## config.mk

```make
export PLATFORM = ihp-sg13g2
export DESIGN_NAME = uart_tx_fifo_regs
export DESIGN_NICKNAME = d
export VERILOG_FILES = /design/src/rtl/uart_tx_fifo_regs.sv
export SDC_FILE = /design/constraint.sdc
export NUM_CORES = 1
export LEC_CHECK = 0
export BUFFER_PORTS_ARGS = -buffer_cell sg13g2_buf_1
export CAP_MARGIN = 10
export CORE_ASPECT_RATIO = 1.5
export CORE_MARGIN = 24
export CORE_UTILIZATION = 33
export CTS_BUF_LIST = sg13g2_buf_8
export DETAILED_ROUTE_END_ITERATION = 16
export PLACE_DENSITY_LB_ADDON = 0.3
export SYNTH_ARGS = -nofsm -noshare
export SYNTH_HDL_FRONTEND = slang
export SYNTH_SLANG_ARGS = --single-unit
```

## constraint.sdc

```tcl
create_clock -name clk -period 3.2 [get_ports clk]
set_input_delay 0.64 -clock clk [delete_from_list [all_inputs] [get_ports clk]]
set_output_delay 0.64 -clock clk [all_outputs]
set_load 0.02 [all_outputs]
```

## src/rtl/uart_tx_fifo_regs.sv

```systemverilog
// UART transmitter with TX FIFO and CTRL/DATA/STATUS/LEVEL registers; parity only with `UART_TX_PARITY_EN.
// rd_data one cycle after rd_en; pushes into a full FIFO are dropped and flagged as STATUS.ovf.

// Circular FIFO; pushes while full are refused, clr empties it in one cycle.
module uart_tx_fifo #(
  parameter int W     = 8,
  parameter int DEPTH = 4
) (
  input  logic                     clk,
  input  logic                     rst,
  input  logic                     clr,
  input  logic                     wr_vld,
  input  logic [W-1:0]             wr_dat,
  input  logic                     rd_rdy,
  output logic [W-1:0]             rd_dat,
  output logic                     full,
  output logic                     empty,
  output logic [$clog2(DEPTH):0]   level
);
  localparam int AW = $clog2(DEPTH);

  logic [W-1:0]  mem [DEPTH];
  logic [AW-1:0] wr_ptr, rd_ptr;
  logic [AW:0]   cnt;
  logic          push, pop;

  assign full   = (cnt == (AW+1)'(DEPTH));
  assign empty  = (cnt == '0);
  assign push   = wr_vld & ~full;
  assign pop    = rd_rdy & ~empty;
  assign rd_dat = mem[rd_ptr];
  assign level  = cnt;

  always_ff @(posedge clk) begin
    if (push) mem[wr_ptr] <= wr_dat;
  end

  always_ff @(posedge clk) begin
    if (rst || clr) begin
      wr_ptr <= '0;
      rd_ptr <= '0;
      cnt    <= '0;
    end else begin
      if (push) wr_ptr <= wr_ptr + 1'b1;
      if (pop)  rd_ptr <= rd_ptr + 1'b1;
      cnt <= cnt + {{AW{1'b0}}, push} - {{AW{1'b0}}, pop};
    end
  end
endmodule

module uart_tx_fifo_regs #(
  parameter int CLKS_PER_BIT = 3,
  parameter int DATA_W       = 8,
  parameter int FIFO_DEPTH   = 4
) (
  input  logic       clk,
  input  logic       rst,
  input  logic       wr_en,
  input  logic [1:0] wr_addr,
  input  logic [7:0] wr_data,
  input  logic       rd_en,
  input  logic [1:0] rd_addr,
  output logic [7:0] rd_data,
  output logic       tx_out
);
  localparam int CNT_W = (CLKS_PER_BIT > 1) ? $clog2(CLKS_PER_BIT) : 1;
  localparam int IDX_W = $clog2(DATA_W);
  localparam int LVL_W = $clog2(FIFO_DEPTH) + 1;
  localparam logic [CNT_W-1:0] CNT_LAST = CNT_W'(CLKS_PER_BIT - 1);
  localparam logic [IDX_W-1:0] IDX_LAST = IDX_W'(DATA_W - 1);

`ifdef UART_TX_PARITY_EN
  typedef enum logic [2:0] {S_IDLE, S_START, S_DATA, S_PARITY, S_STOP} state_t;
`else
  typedef enum logic [2:0] {S_IDLE, S_START, S_DATA, S_STOP} state_t;
`endif

  state_t            state, state_nxt;
  logic [CNT_W-1:0]  cnt, cnt_nxt;
  logic [IDX_W-1:0]  idx, idx_nxt;
  logic [DATA_W-1:0] sh, sh_nxt;
  logic              two_stop_q, two_stop_nxt;
  logic              tx_nxt, pop, done_pls, bit_end, start_ok, busy;

  logic              tx_en, par_en, par_odd, two_stop;
  logic              done_flag, ovf_flag;
  logic              wr_ctrl, push_vld, fifo_clr, ovf_set, rd_ok, rd_status;
  logic [7:0]        rd_mux;

  logic [DATA_W-1:0] fifo_dat;
  logic              fifo_full, fifo_empty;
  logic [LVL_W-1:0]  fifo_level;

  logic              unused_wr;
  assign unused_wr = ^wr_data;

  assign wr_ctrl   = wr_en && (wr_addr == 2'd0);
  assign push_vld  = wr_en && (wr_addr == 2'd1);
  assign fifo_clr  = wr_ctrl && wr_data[4];
  assign ovf_set   = push_vld && fifo_full;
  assign rd_ok     = rd_en && !wr_en;
  assign rd_status = rd_ok && (rd_addr == 2'd2);

  uart_tx_fifo #(.W(DATA_W), .DEPTH(FIFO_DEPTH)) u_fifo (
    .clk    (clk),
    .rst    (rst),
    .clr    (fifo_clr),
    .wr_vld (push_vld),
    .wr_dat (wr_data[DATA_W-1:0]),
    .rd_rdy (pop),
    .rd_dat (fifo_dat),
    .full   (fifo_full),
    .empty  (fifo_empty),
    .level  (fifo_level)
  );

`ifdef UART_TX_PARITY_EN
  logic par_en_q, par_bit_q, par_bit_nxt;

  // Parity is computed from the whole character at load time, before shifting starts.
  assign par_bit_nxt = pop ? ((^fifo_dat) ^ par_odd) : par_bit_q;

  always_ff @(posedge clk) begin
    if (rst) begin
      par_en    <= 1'b0;
      par_odd   <= 1'b0;
      par_en_q  <= 1'b0;
      par_bit_q <= 1'b0;
    end else begin
      if (wr_ctrl) begin
        par_en  <= wr_data[1];
        par_odd <= wr_data[2];
      end
      if (pop) par_en_q <= par_en;
      par_bit_q <= par_bit_nxt;
    end
  end
`else
  assign par_en  = 1'b0;
  assign par_odd = 1'b0;
`endif

  assign bit_end  = (cnt == CNT_LAST);
  assign start_ok = tx_en && !fifo_empty;
  assign busy     = (state != S_IDLE);

  always_comb begin
    state_nxt    = state;
    cnt_nxt      = cnt;
    idx_nxt      = idx;
    sh_nxt       = sh;
    two_stop_nxt = two_stop_q;
    pop          = 1'b0;
    done_pls     = 1'b0;
    tx_nxt       = 1'b1;
    if (state != S_IDLE) cnt_nxt = bit_end ? '0 : cnt + 1'b1;
    case (state)
      S_IDLE:  if (start_ok) pop = 1'b1;
      S_START: if (bit_end) state_nxt = S_DATA;
      S_DATA: begin
        if (bit_end) begin
          sh_nxt = sh >> 1;
          if (idx == IDX_LAST) begin
            idx_nxt = '0;
`ifdef UART_TX_PARITY_EN
            state_nxt = par_en_q ? S_PARITY : S_STOP;
`else
            state_nxt = S_STOP;
`endif
          end else begin
            idx_nxt = idx + 1'b1;
          end
        end
      end
`ifdef UART_TX_PARITY_EN
      S_PARITY: if (bit_end) state_nxt = S_STOP;
`endif
      S_STOP: begin
        if (bit_end) begin
          if (two_stop_q && idx == '0) begin
            idx_nxt = IDX_W'(1);
          end else begin
            done_pls = 1'b1;
            if (start_ok) pop = 1'b1;
            else          state_nxt = S_IDLE;
          end
        end
      end
      default: state_nxt = S_IDLE;
    endcase
    // Loading a character always restarts the frame, whether from IDLE or straight out of STOP.
    if (pop) begin
      state_nxt    = S_START;
      cnt_nxt      = '0;
      idx_nxt      = '0;
      sh_nxt       = fifo_dat;
      two_stop_nxt = two_stop;
    end
    // tx_out is registered from the next state so the line changes on the same edge as the FSM.
    case (state_nxt)
      S_START:  tx_nxt = 1'b0;
      S_DATA:   tx_nxt = sh_nxt[0];
`ifdef UART_TX_PARITY_EN
      S_PARITY: tx_nxt = par_bit_nxt;
`endif
      default:  tx_nxt = 1'b1;
    endcase
  end

  always_ff @(posedge clk) begin
    if (rst) begin
      state      <= S_IDLE;
      cnt        <= '0;
      idx        <= '0;
      sh         <= '0;
      two_stop_q <= 1'b0;
      tx_out     <= 1'b1;
    end else begin
      state      <= state_nxt;
      cnt        <= cnt_nxt;
      idx        <= idx_nxt;
      sh         <= sh_nxt;
      two_stop_q <= two_stop_nxt;
      tx_out     <= tx_nxt;
    end
  end

  always_comb begin
    rd_mux = '0;
    case (rd_addr)
      2'd0:    rd_mux = {4'b0, two_stop, par_odd, par_en, tx_en};
      2'd2:    rd_mux = {3'b0, ovf_flag, fifo_empty, fifo_full, done_flag, busy};
      2'd3:    rd_mux = 8'(fifo_level);
      default: rd_mux = '0;
    endcase
  end

  // Sticky flags: a set in the same cycle as the clearing STATUS read is kept.
  always_ff @(posedge clk) begin
    if (rst) begin
      tx_en     <= 1'b0;
      two_stop  <= 1'b0;
      done_flag <= 1'b0;
      ovf_flag  <= 1'b0;
      rd_data   <= '0;
    end else begin
      if (wr_ctrl) begin
        tx_en    <= wr_data[0];
        two_stop <= wr_data[3];
      end
      done_flag <= done_pls | (done_flag & ~rd_status);
      ovf_flag  <= ovf_set | (ovf_flag & ~rd_status);
      if (rd_ok) rd_data <= rd_mux;
    end
  end
endmodule

```

Word-level counts from Yosys, hierarchy flattened:

Memories as Yosys holds them, arrays and structs flattened. A register that Yosys moved wholly into a read port is not among the register bits.
Index checks and enable logic that the tools add are counted.
Widths: inputs -> output; s select.

* $add $sub $neg: 6
* equal/unequal tests: 14
* muxes and demuxes: 30
* bitwise logic cells: 9
* reduce and logical (&&, ||, !) cells: 23

Operators with widths (count)
* $mux 3: 11
* $mux 8: 3
* $pmux 5 s3: 1
* $pmux 3 s4: 1
* $eq 3x2->1 const B: 3
* $logic_not 3->1: 3
* $logic_and 1x1->1: 8
* $mux 1: 8
* $add 2x1->2 const B: 3
* $eq 2x2->1 const B: 3
* $eq 3x1->1 const B: 2
* $eq 3x3->1 const B: 2
* $mux 2: 3
* $ne 2x2->1 const B: 3
* $pmux 3 s2: 1
* $reduce_bool 2->1: 3
* $and 1x1->1: 4
* $logic_not 2->1: 2
* $pmux 1 s2: 2
* $reduce_and 4->1: 1
* $add 3x1->3: 1
* $add 3x1->3 const B: 1
* $not 1->1: 3
* $reduce_bool 3->1: 1
* 7 further kinds: 9

* bits in registers: 37
* bits in writable memories: 32
* input port bits: 16
* output and inout port bits: 9
* word-level logic and storage cells: 98
* memories kept: 1

Memories
* u_fifo.mem: depth 4, width 8, rd ports 1, clocked after Yosys merged registers in 1, wr ports 1, line 22 `logic [W-1:0] mem [DEPTH];`

Logic depth before layout (Yosys ltp):

* word-level depth: 10
* gate-level depth with buffers: 9
* mapped depth without buffers: 6

Hierarchy:

Synthesis repeated with hierarchy kept, for this count alone.

* cells, all modules: 296
* area, all modules: 6021.4 um2

By module, submodules not included
* uart_tx_fifo: instances 1, cells an instance 134, area each 3438.3 um2, seq. area each 2008.5 um2
* uart_tx_fifo_regs: instances 1, cells an instance 162, area each 2583.1 um2, seq. area each 1273.7 um2

Least setup slack after synthesis:

Ideal clock, no wire load.

* path kind: input-to-reg
* start point: input wr_addr[1]
* end point: memory u_fifo.mem[0][0]
* library setup time: 0.122 ns
* data arrival time: 1.433 ns
* data required time: 3.078 ns
* setup slack: 1.645 ns
* cell stages on the path: 5
* path buffers: 0
* path through: nand3b_1 -> a21oi_2 -> inv_1 -> nor3_2 -> mux2_1

* word-level cells in the longest chain between the ends: 5

Ends and longest elaborated chain
* start, declared: line 59 `input logic [1:0] wr_addr,`
* $eq 2x1->1: line 98 `assign push_vld = wr_en && (wr_addr == 2'd1);`
* $logic_and 1x1->1: line 98
* $and 1x1->1: line 29 `assign push = wr_vld & ~full;`
* $mux 1: line 35 `if (push) mem[wr_ptr] <= wr_dat;`
* $mux 1 (not written as such): line 35
* end, declared: line 22

No other way between the ends.

Worst setup path in the final report:

* start point: register cnt[1]
* end point: register u_fifo.cnt[1], in the netlist u_fifo.level[1]

* word-level cells in the longest chain between the ends: 5

Ends and longest elaborated chain
* start, declared: line 79 `logic [CNT_W-1:0] cnt, cnt_nxt;`
* start signal, assigned: line 220 `cnt <= cnt_nxt;`
* $eq 2x2->1: line 143 `assign bit_end = (cnt == CNT_LAST);`
* $mux 1: line 179 `if (bit_end) begin`
* $pmux 1 s2: line 157 `case (state)`
* $and 1x1->1: line 30 `assign pop = rd_rdy & ~empty;`
* $sub 3x1->3: line 46 `cnt <= cnt + {{AW{1'b0}}, push} - {{AW{1'b0}}, pop};`
* end signal, assigned: line 46
* end, declared: line 24 `logic [AW:0] cnt;`

No other way between the ends.
A chain may end at the register's enable or synchronous reset.

==> flow_summary.toml <==
[critical_path]
cpPeakStageDelay_ps = 330
crit_type = "reg -> reg"
r2r_start = "cnt[1]"
crit_family = "simple AND/OR/NAND/NOR gates"
crit_chain = "nor2b_2 > nand3_1 > o21ai_1 > and2_1 > buf_1 > a21oi_2 > mux2_1"
critical_path_buf_inv_count = 1
crit_arrival_ps = 1780
cp-start-kind = "flop"
crit_path_end_kind = "flop"
path_max_fanout = 8
r2r_setup_slack_ps = 1530
crit_slowest_cell = "o21ai_1"
regToRegEndpoint = "u_fifo.level[1]"
crit_required_ps = 3310
rr_worst_depth = 7

[drt]
drt_iter0_drc = 81
wl_um = 9060
firstDrtPassIters = 4
vias = 2161
wl_per_cell_um = 23.2
antenna_left = 0
drc = 0
vias_per_cell = 5.54

[power_and_ir_drop]
p_leak_nw = 676
p_int_mw = 1.65
power.share.sequential_pct = 62.7
combPwrFrac_pct = 4.8
finalPower_mw = 1.95
swShare_pct = 15.2
power_density_nw_per_um2 = 285
switchingPower_mw = 0.297
clkPwrFrac_pct = 32.5
ir_drop_mv = 2.66

[placement]
hpwl_um = 6870
post-place-cells = 360
gp_congestion = 0.476
numPortBuffers = 21
pre_cts_slack_ps = 1290

[sta]
final-setup-viol-count = 0
worstMarginPinSlew_ps = 575
drv_slew = 0
fmax_ghz = 0.600
finalCritPeriodShare_pct = 52.1
drv_fanout = 1
finalCriticalPeriod_ps = 1670
fin_ws_ps = 1530
rsz0062_at_grt = "no"
relSlewSlack_pct = 77.1
fin_skew_ps = 10.4
fin_tns_setup_ps = 0
hold_viol = 0

[yosys]
yosys.area.top_type = "dfrbpq_1"
synth.cell_area_um2 = 5840
synth_area_leaders = "dfrbpq_1 (56%), mux2_1 (11%), mux4_1 (5.2%), a21oi_1 (2.8%), nand3_1 (2.5%)"
synth_warnings = 1
ys_types = 35
ys_ff_latch = 67
ys_seq_area_share_pct = 56.3
synth_ff_type = "dfrbpq_1"
syn_area_per_cell_um2 = 21.0
synth_top_area_share_pct = 56.3
synth.most_common_cell = "dfrbpq_1"
netlist_instances = 278
synth.top_cells.by_count = "dfrbpq_1 (67), mux2_1 (35), nor2_1 (19)"

[clocking]
tritoncts = "built"
cts_sinks = 67
clockBufferDepth = 2
root_buffer = "buf_8"
ctsHoldBuffers = 0
cts_made_buffers = 17
cts_setup_buffers = 0
cts.repair.resized = 0
cts_max_level = 4
clkTransAtPathRegs_ps = 30
clock_latency_ps = 230

[floorplan]
die_h_um = 211
start_util_pct = 33.9
dieArea_um2 = 33000
ios = 25
die_w_um = 157
tap_cells = 0
core_area_um2 = 17200
fp-row-count = 42

[outcome]
violations = "fanout limit"
status = "complete, but fails checks"

[final_layout]
multi_input_area_um2 = 2300
fillers = 1070
diodes = 0
drive_above_1_share_pct = 6.67
syn2layout_area_growth_pct = 17.2
layout.nets = 395
seq_area_um2 = 3280
stdcell_count = 390

[worst_hold_path]
min_to = "rd_data[1]"
hp-class = "reg -> reg"
whs_path_depth = 2
hold_start = "rd_data[1]"

[grt]
grt_antenna_before_repair = 0
grt_pass1_vias = 2271
grt_overflow_total = 0
grtUsageTotal_pct = 3.91
grt_max_degree = 17
grt_pass1_wl_um = 14400

[run]
drv_cap = 0
flip-flops by register name, summed over array words and instances (netlist names), 2 cells and up, named ones only:
signal         cells
u_fifo.wr_ptr      2
cnt                2
u_fifo.rd_ptr      2
u_fifo.mem        32
sh                 8
idx                3
u_fifo.level       3
state              2
rd_data            5
worst reg2reg max path, delay by kind of cell (launching register included):
kind                   cells  stage delay [ps]
buffers and inverters      1              230
flip-flops                 1              200
AO/OA/AOI/OAI              2              430
multiplexers               1              140
AND/OR/NAND/NOR            3              560
how the worst max path moves through the flow:
stage                           from          endpoint  slack [ps]  cells after the start
final                         cnt[1]   u_fifo.level[1]        1530                      7
after floorplan           wr_addr[1]  u_fifo.mem[0][0]        1650                      5
after detailed placement       wr_en  u_fifo.mem[2][7]        1290                      5
after global placement    wr_addr[1]  u_fifo.mem[2][1]        1300                      5
after global routing          cnt[1]             sh[3]        1380                      7
after CTS                      wr_en  u_fifo.mem[2][7]        1510                      5
layer usage:
metal   global-route usage [%]  routed length [µm]
Metal4                       0                  81
Metal3                    5.87                3830
Metal2                    10.2                5150
Metal5                       0                   0
layout make-up:
class | count | area share [%]
flip-flops and latches | 67 | 48.0
inverters | 8 | 0.637
clock inverters | 13 | 1.04
clock buffers | 17 | 5.87
multi-input cells | 183 | 33.6
tie cells | 70 | 7.43
repair buffers | 32 | 3.40
cells by family (layout without fill, tap and decap cells):
family / count (synthesis) / in the layout / share of synthesized area, %
DFF: 67 / 67 / 56.3
xor gates and xnor gates: 7 / 7 / 1.74
buffers and inverters: 26 / 70 / 4.10
muxes: 43 / 43 / 16.1
AOI/OAI and AO/OA: 44 / 44 / 7.95
other: 2 / 70 / 0.249
and+or+nand+nor: 89 / 89 / 13.6
power groups by stage:
stage	clock [mW]	sequential (mW)	combinational, mW
after floorplan	0	1.22	0.0741
after global placement	0	1.23	0.0924
after detailed placement	0	1.23	0.0930
after CTS	0.648	1.22	0.0938
after global routing	0.679	1.22	0.105
final	0.633	1.22	0.0937
cell usage in the layout (no fill, tap or decap), types with 2 or more instances in the layout:
master	instances
dfrbpq_1	67
tiehi	67
mux2_1	35
buf_1	32
inv_1	21
nor2_1	19
a21oi_1	18
nand2_1	17
buf_8	17
nand3_1	16
nor3_1	12
a22oi_1	9
mux4_1	8
o21ai_1	7
a21oi_2	5
nand3b_1	4
xnor2_1	4
or2_1	3
a21o_1	3
and2_1	3
xor2_1	3
nand2b_1	3
tielo	3
nor2b_2	2
nor2b_1	2
a221oi_1	2
or4_1	2
nand4_1	2
stage by stage:
step                      utilization (%)  hold slack, ps  cell area (µm²)
after floorplan                         -             277             6330
after global routing                 39.7             308             6840
after global placement               37.0             288             6360
after detailed placement             37.0             287             6360
final                                39.7             290             6840
after CTS                            39.7             294             6840
Note: power is estimated with default switching activity, not from simulation.
